==> src/rtl/idx_to_vec_acc_pkg.sv <==
// ============================================================================
//  Module   : idx_to_vec_acc_pkg
//  Purpose  : Shared FSM state type and width helpers for the index-to-bitmap
//             accumulator. Optional feature macro: IDX_TO_VEC_ACC_DUP_DETECT_EN
//  Revision : 1.0 - initial release
// ============================================================================
`default_nettype none

package idx_to_vec_acc_pkg;

    typedef enum logic [0:0] {
        ACCUM = 1'b0,
        EMIT  = 1'b1
    } state_t;

    // Index width for a W-bit vector; clamped so a degenerate W never yields 0.
    function automatic int unsigned idx_w(input int unsigned w);
        return (w < 2) ? 1 : $clog2(w);
    endfunction

    // Count width able to hold the value W itself.
    function automatic int unsigned cnt_w(input int unsigned w);
        return $clog2(w + 1);
    endfunction

endpackage : idx_to_vec_acc_pkg

`default_nettype wire

==> src/rtl/idx_to_vec_acc_if.sv <==
// ============================================================================
//  Module   : idx_to_vec_acc_if
//  Purpose  : Index-beat input and bitmap output handshakes of the accumulator.
//             Optional feature macro: IDX_TO_VEC_ACC_DUP_DETECT_EN (out_dup)
//  Revision : 1.0 - initial release
// ============================================================================
`default_nettype none

interface idx_to_vec_acc_if
    import idx_to_vec_acc_pkg::*;
#(
    parameter int unsigned W = 32
);

    localparam int unsigned IW = idx_w(W);
    localparam int unsigned CW = cnt_w(W);

    logic          in_vld;
    logic [IW-1:0] in_idx;
    logic          in_last;
    logic          in_rdy;
    logic          out_vld;
    logic [W-1:0]  out_vec;
    logic [CW-1:0] out_cnt;
    logic          out_rdy;
`ifdef IDX_TO_VEC_ACC_DUP_DETECT_EN
    logic          out_dup;
`endif

    // Master: the producer of index beats and consumer of frames.
    modport master (
        output in_vld,
        output in_idx,
        output in_last,
        input  in_rdy,
        input  out_vld,
        input  out_vec,
        input  out_cnt,
`ifdef IDX_TO_VEC_ACC_DUP_DETECT_EN
        input  out_dup,
`endif
        output out_rdy
    );

    modport slave (
        input  in_vld,
        input  in_idx,
        input  in_last,
        output in_rdy,
        output out_vld,
        output out_vec,
        output out_cnt,
`ifdef IDX_TO_VEC_ACC_DUP_DETECT_EN
        output out_dup,
`endif
        input  out_rdy
    );

endinterface : idx_to_vec_acc_if

`default_nettype wire

==> src/rtl/idx_to_vec_acc_dec_onehot.sv <==
// ============================================================================
//  Module   : dec_onehot
//  Purpose  : Combinational index-to-one-hot decoder with an in-range flag.
//  Revision : 1.0 - initial release
// ============================================================================
`default_nettype none

module dec_onehot
    import idx_to_vec_acc_pkg::*;
#(
    parameter  int unsigned W  = 32,
    localparam int unsigned IW = idx_w(W)
) (
    input  wire logic [IW-1:0] idx_i,
    output      logic [W-1:0]  onehot_o,
    output      logic          in_range_o
);

    // W always fits in IW+1 bits, so the compare never truncates.
    localparam logic [IW:0] c_W = (IW+1)'(W);

    assign in_range_o = ({1'b0, idx_i} < c_W);

    for (genvar b = 0; b < int'(W); b++) begin : g_bit
        assign onehot_o[b] = (idx_i == IW'(b));
    end

endmodule : dec_onehot

`default_nettype wire

==> src/rtl/idx_to_vec_acc.sv <==
// ============================================================================
//  Module   : idx_to_vec_acc
//  Purpose  : Accumulates a stream of bit indices into a W-bit bitmap per frame
//             and emits it with its population count.
//             Optional feature macro: IDX_TO_VEC_ACC_DUP_DETECT_EN
//  Revision : 1.0 - initial release
// ============================================================================
`default_nettype none

module idx_to_vec_acc
    import idx_to_vec_acc_pkg::*;
#(
    parameter int unsigned W = 32
) (
    input wire logic      clk,
    input wire logic      rst,
    idx_to_vec_acc_if.slave bus
);

    localparam int unsigned IW = idx_w(W);
    localparam int unsigned CW = cnt_w(W);

    typedef logic [IW-1:0] idx_t;
    typedef logic [CW-1:0] cnt_t;

    state_t       state_q, state_d;
    logic [W-1:0] acc_q, acc_d;
    cnt_t         cnt_q, cnt_d;

    idx_t         w_idx;
    logic [W-1:0] w_onehot;
    logic         w_in_range;
    logic         w_in_rdy;
    logic         w_beat;
    logic         w_release;
    logic [W-1:0] w_base_acc;
    cnt_t         w_base_cnt;
    logic         w_hit;

    assign w_idx = bus.in_idx;

    dec_onehot #(
        .W (W)
    ) u_dec (
        .idx_i      (w_idx),
        .onehot_o   (w_onehot),
        .in_range_o (w_in_range)
    );

    // out_rdy feeds in_rdy combinationally so frames can run back to back.
    assign w_in_rdy  = (state_q == ACCUM) | bus.out_rdy;
    assign w_beat    = bus.in_vld & w_in_rdy;
    assign w_release = (state_q == EMIT) & bus.out_rdy;

    // On release the accepted beat starts a new frame from an empty bitmap.
    assign w_base_acc = w_release ? '0 : acc_q;
    assign w_base_cnt = w_release ? '0 : cnt_q;
    assign w_hit      = |(w_base_acc & w_onehot);

    always_comb begin
        state_d = state_q;
        acc_d   = w_base_acc;
        cnt_d   = w_base_cnt;

        if (w_beat && w_in_range && !w_hit) begin
            acc_d = w_base_acc | w_onehot;
            cnt_d = w_base_cnt + cnt_t'(1);
        end

        case (state_q)
            ACCUM: begin
                if (w_beat && bus.in_last) begin
                    state_d = EMIT;
                end
            end
            EMIT: begin
                if (w_release) begin
                    state_d = (w_beat && bus.in_last) ? EMIT : ACCUM;
                end
            end
            default: begin
                state_d = ACCUM;
            end
        endcase
    end

    always_ff @(posedge clk) begin
        if (rst) begin
            state_q <= ACCUM;
            acc_q   <= '0;
            cnt_q   <= '0;
        end else begin
            state_q <= state_d;
            acc_q   <= acc_d;
            cnt_q   <= cnt_d;
        end
    end

`ifdef IDX_TO_VEC_ACC_DUP_DETECT_EN
    logic dup_q, dup_d;

    // Sticky per frame; a fresh frame can only be seeded by an out-of-range beat.
    always_comb begin
        dup_d = w_release ? 1'b0 : dup_q;
        if (w_beat && (!w_in_range || w_hit)) begin
            dup_d = 1'b1;
        end
    end

    always_ff @(posedge clk) begin
        if (rst) begin
            dup_q <= 1'b0;
        end else begin
            dup_q <= dup_d;
        end
    end

    assign bus.out_dup = dup_q;
`endif

    assign bus.in_rdy  = w_in_rdy;
    assign bus.out_vld = (state_q == EMIT);
    assign bus.out_vec = acc_q;
    assign bus.out_cnt = cnt_q;

endmodule : idx_to_vec_acc

`default_nettype wire

==> src/flat_wrapper.sv <==
// flat-port wrapper written by rule: the top's interface ports become plain ports
module idx_to_vec_acc_flat import idx_to_vec_acc_pkg::*;
#(
    parameter int unsigned W = 32
)
  (clk, rst, bus_in_vld, bus_in_idx, bus_in_last, bus_in_rdy, bus_out_vld, bus_out_vec, bus_out_cnt, bus_out_rdy);
  idx_to_vec_acc_if #(.W(W)) bus_i ();
  input wire logic clk;
  input wire logic rst;
  input wire logic [$bits(bus_i.in_vld)-1:0] bus_in_vld;
  input wire logic [$bits(bus_i.in_idx)-1:0] bus_in_idx;
  input wire logic [$bits(bus_i.in_last)-1:0] bus_in_last;
  output wire logic [$bits(bus_i.in_rdy)-1:0] bus_in_rdy;
  output wire logic [$bits(bus_i.out_vld)-1:0] bus_out_vld;
  output wire logic [$bits(bus_i.out_vec)-1:0] bus_out_vec;
  output wire logic [$bits(bus_i.out_cnt)-1:0] bus_out_cnt;
  input wire logic [$bits(bus_i.out_rdy)-1:0] bus_out_rdy;
  assign bus_i.in_vld = bus_in_vld;
  assign bus_i.in_idx = bus_in_idx;
  assign bus_i.in_last = bus_in_last;
  assign bus_in_rdy = bus_i.in_rdy;
  assign bus_out_vld = bus_i.out_vld;
  assign bus_out_vec = bus_i.out_vec;
  assign bus_out_cnt = bus_i.out_cnt;
  assign bus_i.out_rdy = bus_out_rdy;
  idx_to_vec_acc #(.W(W)) u_core (.clk(clk), .rst(rst), .bus(bus_i));
endmodule
==> config.mk <==
export PLATFORM = asap7
export DESIGN_NAME = idx_to_vec_acc_flat
export DESIGN_NICKNAME = d
export VERILOG_FILES = /design/src/rtl/idx_to_vec_acc_pkg.sv /design/src/rtl/idx_to_vec_acc_if.sv /design/src/rtl/idx_to_vec_acc_dec_onehot.sv /design/src/rtl/idx_to_vec_acc.sv /design/src/flat_wrapper.sv
export SDC_FILE = /design/constraint.sdc
export NUM_CORES = 1
export LEC_CHECK = 0
export ABC_CLOCK_PERIOD_IN_PS = 470
export BUFFER_PORTS_ARGS = -buffer_cell BUFx2_ASAP7_75t_R
export CAP_MARGIN = 20
export CELL_PAD_IN_SITES_DETAIL_PLACEMENT = 1
export CELL_PAD_IN_SITES_GLOBAL_PLACEMENT = 2
export CORE_MARGIN = 2.5
export CORE_UTILIZATION = 40
export CORNER = TC
export CTS_BUF_LIST = BUFx16f_ASAP7_75t_R
export DETAILED_ROUTE_END_ITERATION = 10
export GPL_TIMING_DRIVEN = 0
export PLACE_DENSITY = 0.93
export REMOVE_ABC_BUFFERS = 1
export SYNTH_ARGS = -nofsm -noshare
export SYNTH_HDL_FRONTEND = slang
export SYNTH_HIERARCHICAL = 1
export SYNTH_MINIMUM_KEEP_SIZE = 0
export SYNTH_SLANG_ARGS = --single-unit
==> constraint.sdc <==
# times in ps, capacitances in fF
create_clock -name clk -period 470 [get_ports clk]
set_clock_uncertainty 5 [all_clocks]
set_input_delay 23.5 -clock clk [delete_from_list [all_inputs] [get_ports clk]]
set_output_delay 23.5 -clock clk [all_outputs]
set_load 0.5 [all_outputs]
==> impl_summary.txt, run 1 <==
----------------------------------------------------
[Run status]
  Status ... complete, no violations

[Timing]
  Number of endpoints with negative hold slack in the final report ... 0
  Slew at the pin closest to its max-slew limit ... 195 ps
  Unrepaired setup endpoints after global routing ... false
  Worst slew slack as a fraction of its limit ... 39.2%
  Pins over their slew limit ... 0
  Setup violations, final ... 0
  Achievable clock frequency ... 2.83 GHz
  Share of the clock period used by the worst path after layout ... 75.2%
  Post-Route Setup TNS ... 0 ps
  Min Tclk post-route ... 353 ps
  Hold Slack ... around 1.1 ps

[Route]
  M2 routed wirelength after detailed routing ... just over 300 microns
  Detailed-route vias per instance ... 7.45
  Total routed wirelength ... 839 microns
  Antenna violation net count after detailed routing ... 0
  Vias ... 2725
  Total DRC errors in the routed layout ... 0
  Average wire per standard cell ... between 2 and 2.5 microns
  Number of optimization iterations in the first detailed-route pass ... 3
  Violation count after the first detailed-routing iteration ... 95
  Wire length on M3 ... 406 microns
  Amount of wire on M4 after detailed routing ... 101 microns

[Worst setup path]
  Arrival time at the worst endpoint ... 382 ps
  Critical Path Most Common Cell ... AND3x4
  CP Launch Type ... register
  CP Data Required Time ... 499 ps
  Critical path type ... register to register
  Worst-path maximum fanout ... between 40 and 50
  Critical path, cell by cell ... INVx3 > NAND2x2 > AOI21x1 > AND3x4 > AND3x4 > AO32x2
  Worst Setup End Kind ... register
  Slowest stage delay, CP ... 74 ps
  Crit-path slowest cell ... DFFHQNx1

[Synthesis]
  Synth area leader ... DFFHQNx1
  Area of the mapped netlist ... 36.0 sq um
  Synth Warn # ... 34
  Most instantiated flip-flop cell in the synthesis netlist ... DFFHQNx1
  Post-synthesis register bit count ... 39
  Most frequent cells after synthesis ... 39 x DFFHQNx1, 30 x AO32x2, 20 x INVx2
  Most repeated cell in the gate-level netlist after synthesis ... DFFHQNx1
  Average instance area after synthesis ... ~0.14 sq um
  Area share of the largest cell type after synthesis ... between 30% and 40%
  Top cells by area in the synthesized netlist ... DFFHQNx1 32%, AO32x2 11%, AO22x1 4.4%
  Instance count of the mapped netlist ... 262
  Unique masters post-synth ... 39
  Sequential cell area fraction in the yosys report ... between 30% and 40%
  Proportion of register bits with asynchronous set or reset after synthesis ... 0%

[Floorplan]
  Core Footprint ... 86.3 sq um
  Die ar. ... ~210 sq um
  Num rows ... 34
  Effective utilization at floorplan ... 41.7%
  Height of the die ... 14.5 microns
  Floorplan die width ... 14.5 microns
  Number of top-level design ports ... 50

[Finish]
  Area Overhead vs Synth ... 13.2%
  Non-filler instance count after layout ... between 300 and 400
  Antenna Diode Count ... 0
  Fraction of layout instances using a drive strength above 1 ... around 53%
  Multi-input combinational cell area ... 19.0 sq um
  Area taken by flip-flops and latches ... 11.4 sq um
  Layout filler cell count ... 584
  Net count reported at finish ... ~300

[Clock network]
  Bufs on Longest Clock Path ... 2
  TritonCTS clock tree ... built
  TritonCTS Buffers ... 5
  Clock Sinks ... 39
  Clock transition at the register clock pins on the worst setup and hold paths after CTS ... 11 ps
  Number of levels the H-tree was split into ... 2
  Post-cts sizing count ... 0
  Clock Tree Root ... BUFx16f
  Clock network latency to the later pin of the worst-skew pair ... 41 ps

[Placed design]
  Input/output buffers ... 49
  GPL Wtd Cong ... roughly 0.53
  Placed wire-length estimate ... 639 microns
  Number of instances in the placed design ... ~360

[Global routing]
  Largest net degree at the start of global routing ... 45
  Wire length of the first global-routing pass ... approximately 1300 microns
  Vias in the first global route ... 2499
  Total routing usage reported by global routing ... 4.70%
  Global-route congestion overflow total ... 0

[Power]
  Max IR drop VDD ... 2.39 mV
  Total power consumption of the routed design ... about 0.00024 W
  Static leakage power ... 40.3 nW
  Cell Pwr Density ... 5950 mW/mm^2

[Min path]
  Path type of the worst min-delay path ... primary input to register

[Job]
  Max-cap violation count ... 0

----------------------------------------------------
[routing by layer]
layer / vias up / global-route usage, % / part of all wire, %
M7: - / 0 / 0
M6: 0 / 0 / 0
M5: 0 / 1.07 / 2.7
M4: 28 / 3.27 / 12
M3: 130 / 9.43 / 48
M2: 1497 / 9.14 / 37
M1: 1070 / - / -
[through the flow]
stage	worst slack, ps	utilization, %	area [sq um]
6_report	117	47.2	40.7
5_1_grt	99.7	47.2	40.7
4_1_cts	121	47.2	40.7
3_5_place_dp	96.1	45.0	38.8
3_3_place_gp	101	45.0	38.8
2_1_floorplan	165	-	33.2
[cells in the final DEF (no fill, tap or decap), types with 8 or more instances in the layout]
master    Yosys  routed
AOI22x1       8       8
AND4x1       11      11
AO22x1       12      12
AO32x2       30      30
DFFHQNx1     39      39
BUFx2         9      50
AND5x1       11      11
INVx3         8       9
INVx2        20      21
INVx1        17      17
[registers in the layout (all words and copies together), names as in the netlist]
name and flops:
u_core/bus.out_vec 32, u_core/bus.out_cnt 6, u_core/bus.out_vld 1
[power breakdown]
part / total (W) / switching, W / internal (W)
combinational: 0.0000207 / 0.0000141 / 0.00000650
clock: 0.000120 / 0.0000438 / 0.0000761
sequential: 0.000102 / 0.000000785 / 0.000101
[cell families (layout without fill, tap and decap cells)]
group	after synthesis	in the layout	share of synthesized area, %
buffers and inverters	70	106	15.4
flip-flops	39	39	31.6
AO/OA/AOI/OAI	81	81	29.6
AND/OR/NAND/NOR	71	71	23.2
other	1	1	0.122
[worst max-delay path: cells and delay by family, from the launching register on]
family                 cells  cell delay, ps
and+or+nand+nor            3             154
DFF                        1              74
buffers and inverters      1              20
AOI/OAI and AO/OA          2              85
[cell type report]
cell class / instances / area share, %
tie cells: 1 / 0.107
flip-flops and latches: 39 / 27.9
clock buffers: 5 / 3.94
well taps: 68 / 4.87
repair buffers: 50 / 8.96
clock inverters: 3 / 0.573
multi-input cells: 152 / 46.7
inverters: 48 / 6.92
[timing repair]
item	CTS	global route
hold buffers	1	0
setup buffers	0	0
hold endpoints to repair	1	0
[final timing paths]
check	to	slack, ps	start	cells past startpoint
setup / recovery	u_core/bus.out_vec[23]$_SDFF_PP0_	117	u_core/bus.out_vld$_SDFF_PP0_	6
hold / removal	u_core/bus.out_vld$_SDFF_PP0_	1	bus_in_last	3
setup reg to reg	u_core/bus.out_vec[23]$_SDFF_PP0_	117	u_core/bus.out_vld$_SDFF_PP0_	6
hold reg to reg	u_core/bus.out_vec[7]$_SDFF_PP0_	66	u_core/bus.out_vec[7]$_SDFF_PP0_	2
(Power assumes the default switching activity.)
==> run 2: changes to the inputs <==
--- a/config.mk
+++ b/config.mk
@@ -5,18 +5,19 @@
 export SDC_FILE = /design/constraint.sdc
 export NUM_CORES = 1
 export LEC_CHECK = 0
-export ABC_CLOCK_PERIOD_IN_PS = 470
+export ABC_AREA = 1
+export ABC_CLOCK_PERIOD_IN_PS = 315
 export BUFFER_PORTS_ARGS = -buffer_cell BUFx2_ASAP7_75t_R
 export CAP_MARGIN = 20
 export CELL_PAD_IN_SITES_DETAIL_PLACEMENT = 1
 export CELL_PAD_IN_SITES_GLOBAL_PLACEMENT = 2
 export CORE_MARGIN = 2.5
-export CORE_UTILIZATION = 40
+export CORE_UTILIZATION = 34
 export CORNER = TC
 export CTS_BUF_LIST = BUFx16f_ASAP7_75t_R
 export DETAILED_ROUTE_END_ITERATION = 10
 export GPL_TIMING_DRIVEN = 0
-export PLACE_DENSITY = 0.93
+export PLACE_DENSITY = 0.84
 export REMOVE_ABC_BUFFERS = 1
 export SYNTH_ARGS = -nofsm -noshare
 export SYNTH_HDL_FRONTEND = slang
==> constraint.sdc (replaced) <==
# times in ps, capacitances in fF
create_clock -name clk -period 315 [get_ports clk]
set_clock_uncertainty 5 [all_clocks]
set_input_delay 15.75 -clock clk [delete_from_list [all_inputs] [get_ports clk]]
set_output_delay 15.75 -clock clk [all_outputs]
set_load 0.5 [all_outputs]
==> run 2 against run 1 <==
Net effect:
- the flow now finishes with violations (negative setup slack)
- sequential cell count unchanged
- register-to-register slack got worse by 130 ps
- worst hold slack improved by 6.7 ps
- die area increased by 39%
- cell count increased by 53%
- wire length increased by 26%
- clock power increased by 44%
- global-route usage decreased by 0.21 points
- count of clock-buffer cells in the layout unchanged
- via count increased by 23%
- critical path type unchanged
==> impl_summary.txt, run 2 <==
----------------------------------------------------
[Timing]
  Post-Route Setup TNS ... -368 ps
  Unrepaired setup endpoints after global routing ... true
  Worst slew slack as a fraction of its limit ... 25.0%
  Slew at the pin closest to its max-slew limit ... 240 ps
  Pins over their slew limit ... 0
  Final worst-path setup slack ... -13.7 ps
  Share of the clock period used by the worst path after layout ... 104%
  Hold Slack ... 7.83 ps
  Achievable clock frequency ... 3.04 GHz
  Setup violations, final ... 38
  Min Tclk post-route ... ~330 ps
  Number of endpoints with negative hold slack in the final report ... 0

[Synthesis]
  Share of synthesized cell area in full adder, half adder and majority cells ... 0%
  Parity-gate share of the synthesized area counting xor and xnor cells ... less than 1%
  Post-synthesis register bit count ... 39
  Most instantiated flip-flop cell in the synthesis netlist ... DFFHQNx1
  Fraction of the mapped netlist area in compound gates ... 20.5%
  Synth Warn # ... 34
  Synth area leader ... DFFHQNx1
  Proportion of register bits with asynchronous set or reset after synthesis ... 0%
  Area fraction in and, or, nand and nor cells after synthesis ... 40.9%
  Top cells by area in the synthesized netlist ... DFFHQNx1 23%, NAND3x1 12%, NOR2x1 12%
  Most frequent cells after synthesis ... 79 x INVx1, 68 x NOR2x1, 39 x DFFHQNx1
  Average instance area after synthesis ... 0.120 sq um
  Area of the mapped netlist ... between 40 and 50 sq um
  Sequential cell area fraction in the yosys report ... 22.9%
  Most repeated cell in the gate-level netlist after synthesis ... INVx1
  Main combinational cell family by area after synthesis ... simple AND/OR/NAND/NOR gates
  Unique masters post-synth ... 27
  Instance count of the mapped netlist ... just over 400
  Area share of the largest cell type after synthesis ... 22.9%

[Global routing]
  Largest net degree at the start of global routing ... 38
  Total routing usage reported by global routing ... 4.49%
  Wire length of the first global-routing pass ... 1690 microns
  Vias in the first global route ... about 3400
  Global-route congestion overflow total ... 0

[Min path]
  WHS Endpoint ... u_core/bus.out_vld$_SDFF_PP0_
  Path type of the worst min-delay path ... primary input to register
  Hold Crit Depth ... 3
  Startpoint of the worst hold path ... bus_in_last

[Clock network]
  Hold buffers post-CTS ... 0
  Number of levels the H-tree was split into ... 2
  Bufs on Longest Clock Path ... 2
  Clock Tree Root ... BUFx16f
  TritonCTS Buffers ... 5
  TritonCTS clock tree ... built
  Clock transition at the register clock pins on the worst setup and hold paths after CTS ... 10 ps
  Clock network latency to the later pin of the worst-skew pair ... 41 ps
  Clock Sinks ... 39

[Route]
  Detailed-route vias per instance ... 5.99
  Total routed wirelength ... between 1000 and 1500 microns
  Antenna violation net count after detailed routing ... 0
  Average wire per standard cell ... 1.88 microns
  Total DRC errors in the routed layout ... 0
  Violation count after the first detailed-routing iteration ... 44
  Vias ... 3355
  Number of optimization iterations in the first detailed-route pass ... 4

[Floorplan]
  Floorplan die width ... 17.1 microns
  Number of top-level design ports ... 50
  Effective utilization at floorplan ... 34.7%
  Die ar. ... between 200 and 300 sq um
  Core Footprint ... 143 sq um
  Num rows ... 44
  Height of the die ... 17.1 microns

[Power]
  Max IR drop VDD ... 2.74 mV
  Cell Pwr Density ... about 6500 mW/mm^2
  Static leakage power ... 53.8 nW

[Worst setup path]
  Critical path type ... register to register
  CP Launch Type ... register
  Worst Setup End Kind ... register
  Reg2Reg Setup Slack ... -14 ps
  Reg-to-reg critical path endpoint ... u_core/bus.out_cnt[0]$_SDFF_PP0_
  Depth of the worst register-to-register path ... 11
  Worst-path maximum fanout ... 17
  Arrival time at the worst endpoint ... ~340 ps
  CP Data Required Time ... 330 ps
  Reg2Reg Launch Point ... u_core/bus.out_vld$_SDFF_PP0_

[Finish]
  Net count reported at finish ... between 400 and 500
  Fraction of layout instances using a drive strength above 1 ... approximately a quarter
  Area Overhead vs Synth ... 17.0%
  Most frequent standard cell in the layout excluding fill and tap cells ... INVx1
  Layout filler cell count ... 926
  Most used cells in the layout excluding fill and tap cells ... 80 x INVx1, 66 x NOR2x1, 48 x BUFx2
  Antenna Diode Count ... 0
  Flip-flop count of the largest register after layout ... 32

[Run status]
  Violated checks ... negative setup slack
  Status ... complete, but fails checks

[Placed design]
  GPL Wtd Cong ... around 0.49
  Input/output buffers ... 49
  Placed wire-length estimate ... 824 microns

[Job]
  Max-cap violation count ... 0

----------------------------------------------------
[run 2: worst max path at each step]
stage | to | slack, ps | depth (start not counted) | from
floorplan | u_core/bus.out_cnt[2]$_SDFF_PP0_ | -297 | 6 | u_core/bus.out_vld$_SDFF_PP0_
global placement | u_core/bus.out_cnt[0]$_SDFF_PP0_ | -385 | 6 | u_core/bus.out_vld$_SDFF_PP0_
detailed placement | u_core/bus.out_cnt[2]$_SDFF_PP0_ | -103 | 11 | u_core/bus.out_vld$_SDFF_PP0_
CTS | u_core/bus.out_cnt[2]$_SDFF_PP0_ | -12 | 11 | u_core/bus.out_vld$_SDFF_PP0_
global route | u_core/bus.out_cnt[0]$_SDFF_PP0_ | -30 | 11 | u_core/bus.out_vld$_SDFF_PP0_
finish | u_core/bus.out_cnt[0]$_SDFF_PP0_ | -14 | 11 | u_core/bus.out_vld$_SDFF_PP0_
[run 2: final cells by class]
class	instances	area, sq um	share of cell area [%]
clock buffer	5	1.60	2.76
clock inverter	3	0.160	0.276
inverter	87	4.08	7.03
multi-input combinational	258	30.9	53.2
sequential	39	11.4	19.6
tap	88	2.57	4.42
tie	1	0.0437	0.0753
timing repair buffer	79	7.32	12.6
[run 2: worst max-delay path, stage by stage, from the launching register on]
cell and delay (ps):
DFFHQNx3 80, BUFx12f 30, OAI21x1 24, NOR2x1 19, NOR2x1 17, NAND2x1 12, NOR2x1 13, NAND2x1 15
NOR2x2 22, BUFx10 32, NAND3x1 13, AOI21x1 13
[run 2: metal layers]
layer / share of wire [%] / global-route usage, % / up-vias / wire length (microns)
M7: 0 / 0 / - / 0
M6: 0 / 0 / 0 / 0
M5: 3.7 / 1.24 / 0 / 39
M4: 6.2 / 1.44 / 36 / 65
M3: 51 / 9.51 / 91 / 539
M2: 39 / 9.40 / 1823 / 408
M1: - / - / 1405 / -
[run 2: what timing repair did]
action                     in CTS  in global routing
setup endpoints to repair      38                 38
setup buffers                  18                  3
gates resized for setup         6                  0
pin swaps                       1                  0
[run 2: cell families after synthesis]
family                    count (synthesis)
AOI/OAI and AO/OA                        86
xor gates and xnor gates                  2
buffers and inverters                   114
DFF                                      39
other                                     1
and+or+nand+nor                         170
[run 2: stage by stage]
stage	utilization [%]	setup WS [ps]	total power, W	instance area, sq um	instances
global route	40.6	-29.9	0.000390	58.1	560
finish	40.6	-13.7	0.000379	58.1	560
CTS	40.4	-12.5	0.000383	57.8	557
global placement	36.6	-385	0.000203	52.4	522
floorplan	-	-297	0.000187	46.3	385
detailed placement	37.9	-103	0.000208	54.2	531
[run 2: report_power, final]
group / internal [W] / total (W) / switching (W)
Clock: 0.000112 / 0.000173 / 0.0000617
Combinational: 0.0000147 / 0.0000546 / 0.0000399
Sequential: 0.000150 / 0.000151 / 0.00000100
==> run 3: changes to the inputs <==
--- a/config.mk
+++ b/config.mk
@@ -9,12 +9,13 @@
 export ABC_CLOCK_PERIOD_IN_PS = 315
 export BUFFER_PORTS_ARGS = -buffer_cell BUFx2_ASAP7_75t_R
 export CAP_MARGIN = 20
-export CELL_PAD_IN_SITES_DETAIL_PLACEMENT = 1
+export CELL_PAD_IN_SITES_DETAIL_PLACEMENT = 2
 export CELL_PAD_IN_SITES_GLOBAL_PLACEMENT = 2
 export CORE_MARGIN = 2.5
 export CORE_UTILIZATION = 34
 export CORNER = TC
 export CTS_BUF_LIST = BUFx16f_ASAP7_75t_R
+export CTS_CLUSTER_SIZE = 25
 export DETAILED_ROUTE_END_ITERATION = 10
 export GPL_TIMING_DRIVEN = 0
 export PLACE_DENSITY = 0.84
==> run 3 against run 2 <==
Net effect:
- the run still ends with negative setup slack unresolved
- worst hold slack improved by 0.97 ps
- setup slack got worse by 7.7 ps
- maximum frequency fell by 2.3%
- die area did not move
- combinational power rose by 3%
- sequential cell count did not move
- wire length rose by 12%
- count of clock-buffer cells in the layout did not move
- cell area rose by 1.1%
- first-iteration DRC count fell by 16%
- sequential share of layout area fell by 0.22 points
- highest routed layer unchanged
==> impl_summary.txt, run 3 (same netlist as run 2, synthesis figures left out) <==
----------------------------------------------------
[Timing]
  Achievable clock frequency ... 2.97 GHz
  Worst slew slack as a fraction of its limit ... between 20% and 30%
  Setup violations, final ... 38
  Number of endpoints with negative hold slack in the final report ... 0
  Slew at the pin closest to its max-slew limit ... ~250 ps
  Unrepaired setup endpoints after global routing ... true
  Share of the clock period used by the worst path after layout ... 107%
  Min Tclk post-route ... 336 ps
  Final worst-path setup slack ... -21.4 ps
  Post-Route Setup TNS ... -689 ps
  Pins over their slew limit ... 0

[Worst setup path]
  Worst Setup End Kind ... register
  CP Launch Type ... register
  Critical Path Most Common Cell ... NOR2x1
  Critical path type ... register to register
  Worst path bufs/invs ... 2
  Worst-path maximum fanout ... 17
  Reg2Reg Launch Point ... u_core/bus.out_vld$_SDFF_PP0_
  Capture point of the critical path ... u_core/bus.out_cnt[2]$_SDFF_PP0_
  Depth of the worst register-to-register path ... 11
  Worst path depth ... 11
  Kind of cell with the highest combined delay on the critical path ... simple AND/OR/NAND/NOR gates
  CP Data Required Time ... 337 ps
  Critical path origin ... u_core/bus.out_vld$_SDFF_PP0_
  Crit-path slowest cell ... DFFHQNx3
  Slowest stage delay, CP ... 71 ps
  Arrival time at the worst endpoint ... 359 ps
  Reg-to-reg critical path endpoint ... u_core/bus.out_cnt[2]$_SDFF_PP0_
  Critical path, cell by cell ... BUFx16f > OAI21x1 > NOR2x1 > NOR2x1 > NAND2x1 > NOR2x1 > NAND2x1 > NOR2x2 > BUFx10 > AO21x1 > NOR2x1
  Reg2Reg Setup Slack ... -21 ps

[Finish]
  Area Overhead vs Synth ... 18.4%
  Net count reported at finish ... 488
  Antenna Diode Count ... 0
  Fraction of layout instances using a drive strength above 1 ... 24.6%
  Most frequent standard cell in the layout excluding fill and tap cells ... INVx1
  Most used cells in the layout excluding fill and tap cells ... 80 x INVx1, 66 x NOR2x1, 48 x BUFx2
  Flip-flop count of the largest register after layout ... 32

[Placed design]
  GPL Wtd Cong ... approximately 0.49
  Placed wire-length estimate ... 888 microns
  Input/output buffers ... 49
  Pre-CTS setup slack ... -102 ps

[Global routing]
  Vias in the first global route ... 3500
  Largest net degree at the start of global routing ... 38
  Wire length of the first global-routing pass ... 1790 microns
  Total routing usage reported by global routing ... 4.80%
  Global-route congestion overflow total ... 0

[Route]
  Number of optimization iterations in the first detailed-route pass ... 2
  Antenna violation net count after detailed routing ... 0
  Violation count after the first detailed-routing iteration ... 37
  Vias ... 3444
  Total DRC errors in the routed layout ... 0
  Total routed wirelength ... 1180 microns
  Average wire per standard cell ... 2.07 microns
  Detailed-route vias per instance ... 6.07

[Power]
  Static leakage power ... 54.9 nW
  Max IR drop VDD ... 2.61 mV
  Cell Pwr Density ... around 6500 mW/mm^2
  Total power consumption of the routed design ... 0.000383 W

[Floorplan]
  Effective utilization at floorplan ... a little over a third
  Height of the die ... 17.1 microns
  Core Footprint ... 143 sq um
  Num rows ... 44
  Number of top-level design ports ... 50
  Die ar. ... 292 sq um
  Floorplan die width ... 17.1 microns

[Min path]
  Path type of the worst min-delay path ... primary input to register

[Job]
  Max-cap violation count ... 0

[Clock network]
  TritonCTS Buffers ... 5
  TritonCTS clock tree ... built
  Clock network latency to the later pin of the worst-skew pair ... 41 ps
  Hold buffers post-CTS ... 0
  Clock transition at the register clock pins on the worst setup and hold paths after CTS ... approximately 10 ps
  Clock Tree Root ... BUFx16f
  Bufs on Longest Clock Path ... 2
  Clock Sinks ... 39
  Number of levels the H-tree was split into ... 2

[Run status]
  Status ... complete, but fails checks
  Violated checks ... negative setup slack

----------------------------------------------------
run 3: cell type report:
type / count / area, sq um
Sequential cell: 39 / 11.4
Timing Repair Buffer: 86 / 7.96
Fill cell: 893 / 84.3
Tap cell: 88 / 2.57
Inverter: 87 / 4.10
Clock buffer: 5 / 1.60
Clock inverter: 3 / 0.160
Tie cell: 1 / 0.0437
Multi-Input combinational cell: 258 / 30.9
run 3: power breakdown:
| group | internal (W) | total [W] | switching [W] |
|---|---|---|---|
| Combinational | 0.0000156 | 0.0000562 | 0.0000406 |
| Clock | 0.000112 | 0.000175 | 0.0000634 |
| Sequential | 0.000150 | 0.000151 | 0.000000994 |
| Total | 0.000278 | 0.000383 | 0.000105 |
run 3: timing repair:
| action | 4_1_cts | 5_1_grt |
|---|---|---|
| setup buffers | 6 | 22 |
| pin swaps | 0 | 1 |
| gates resized for setup | 7 | 0 |
| setup endpoints to repair | 38 | 38 |
run 3: worst min path at each step:
stage / start / to / slack (ps) / depth (start not counted)
CTS: bus_in_last / u_core/bus.out_vld$_SDFF_PP0_ / 9 / 3
floorplan: rst / u_core/bus.out_cnt[0]$_SDFF_PP0_ / 5 / 1
global route: bus_in_last / u_core/bus.out_vld$_SDFF_PP0_ / 8 / 3
detailed placement: bus_in_last / u_core/bus.out_vld$_SDFF_PP0_ / 50 / 3
global placement: bus_in_last / u_core/bus.out_vld$_SDFF_PP0_ / 52 / 3
finish: bus_in_last / u_core/bus.out_vld$_SDFF_PP0_ / 9 / 3
run 3: metrics by stage:
| stage | std cells | utilization [%] | instance area [sq um] | hold slack [ps] |
|---|---|---|---|---|
| CTS | 545 | 39.7 | 56.8 | 8.62 |
| floorplan | 385 | - | 46.3 | 5.46 |
| global placement | 522 | 36.6 | 52.4 | 52.2 |
| finish | 567 | 41.1 | 58.8 | 8.80 |
| global route | 567 | 41.1 | 58.8 | 8.16 |
| detailed placement | 531 | 37.9 | 54.2 | 50.0 |
run 3: per-layer routing:
layer | vias up | global-route usage [%] | wire length [microns] | share of wire [%]
M1 | 1419 | - | - | -
M2 | 1912 | 9.71 | 445 | 38
M3 | 79 | 10.6 | 630 | 54
M4 | 34 | 1.40 | 62 | 5.3
M5 | 0 | 1.19 | 38 | 3.2
M6 | 0 | 0 | 0 | 0
M7 | - | 0 | 0 | 0
run 3: worst register-to-register path, stage delays in order, from the launching register on:
cell      delay, ps
DFFHQNx3         71
BUFx16f          30
OAI21x1          28
NOR2x1           22
NOR2x1           19
NAND2x1          16
NOR2x1           13
NAND2x1          20
NOR2x2           25
BUFx10           34
AO21x1           29
NOR2x1           12
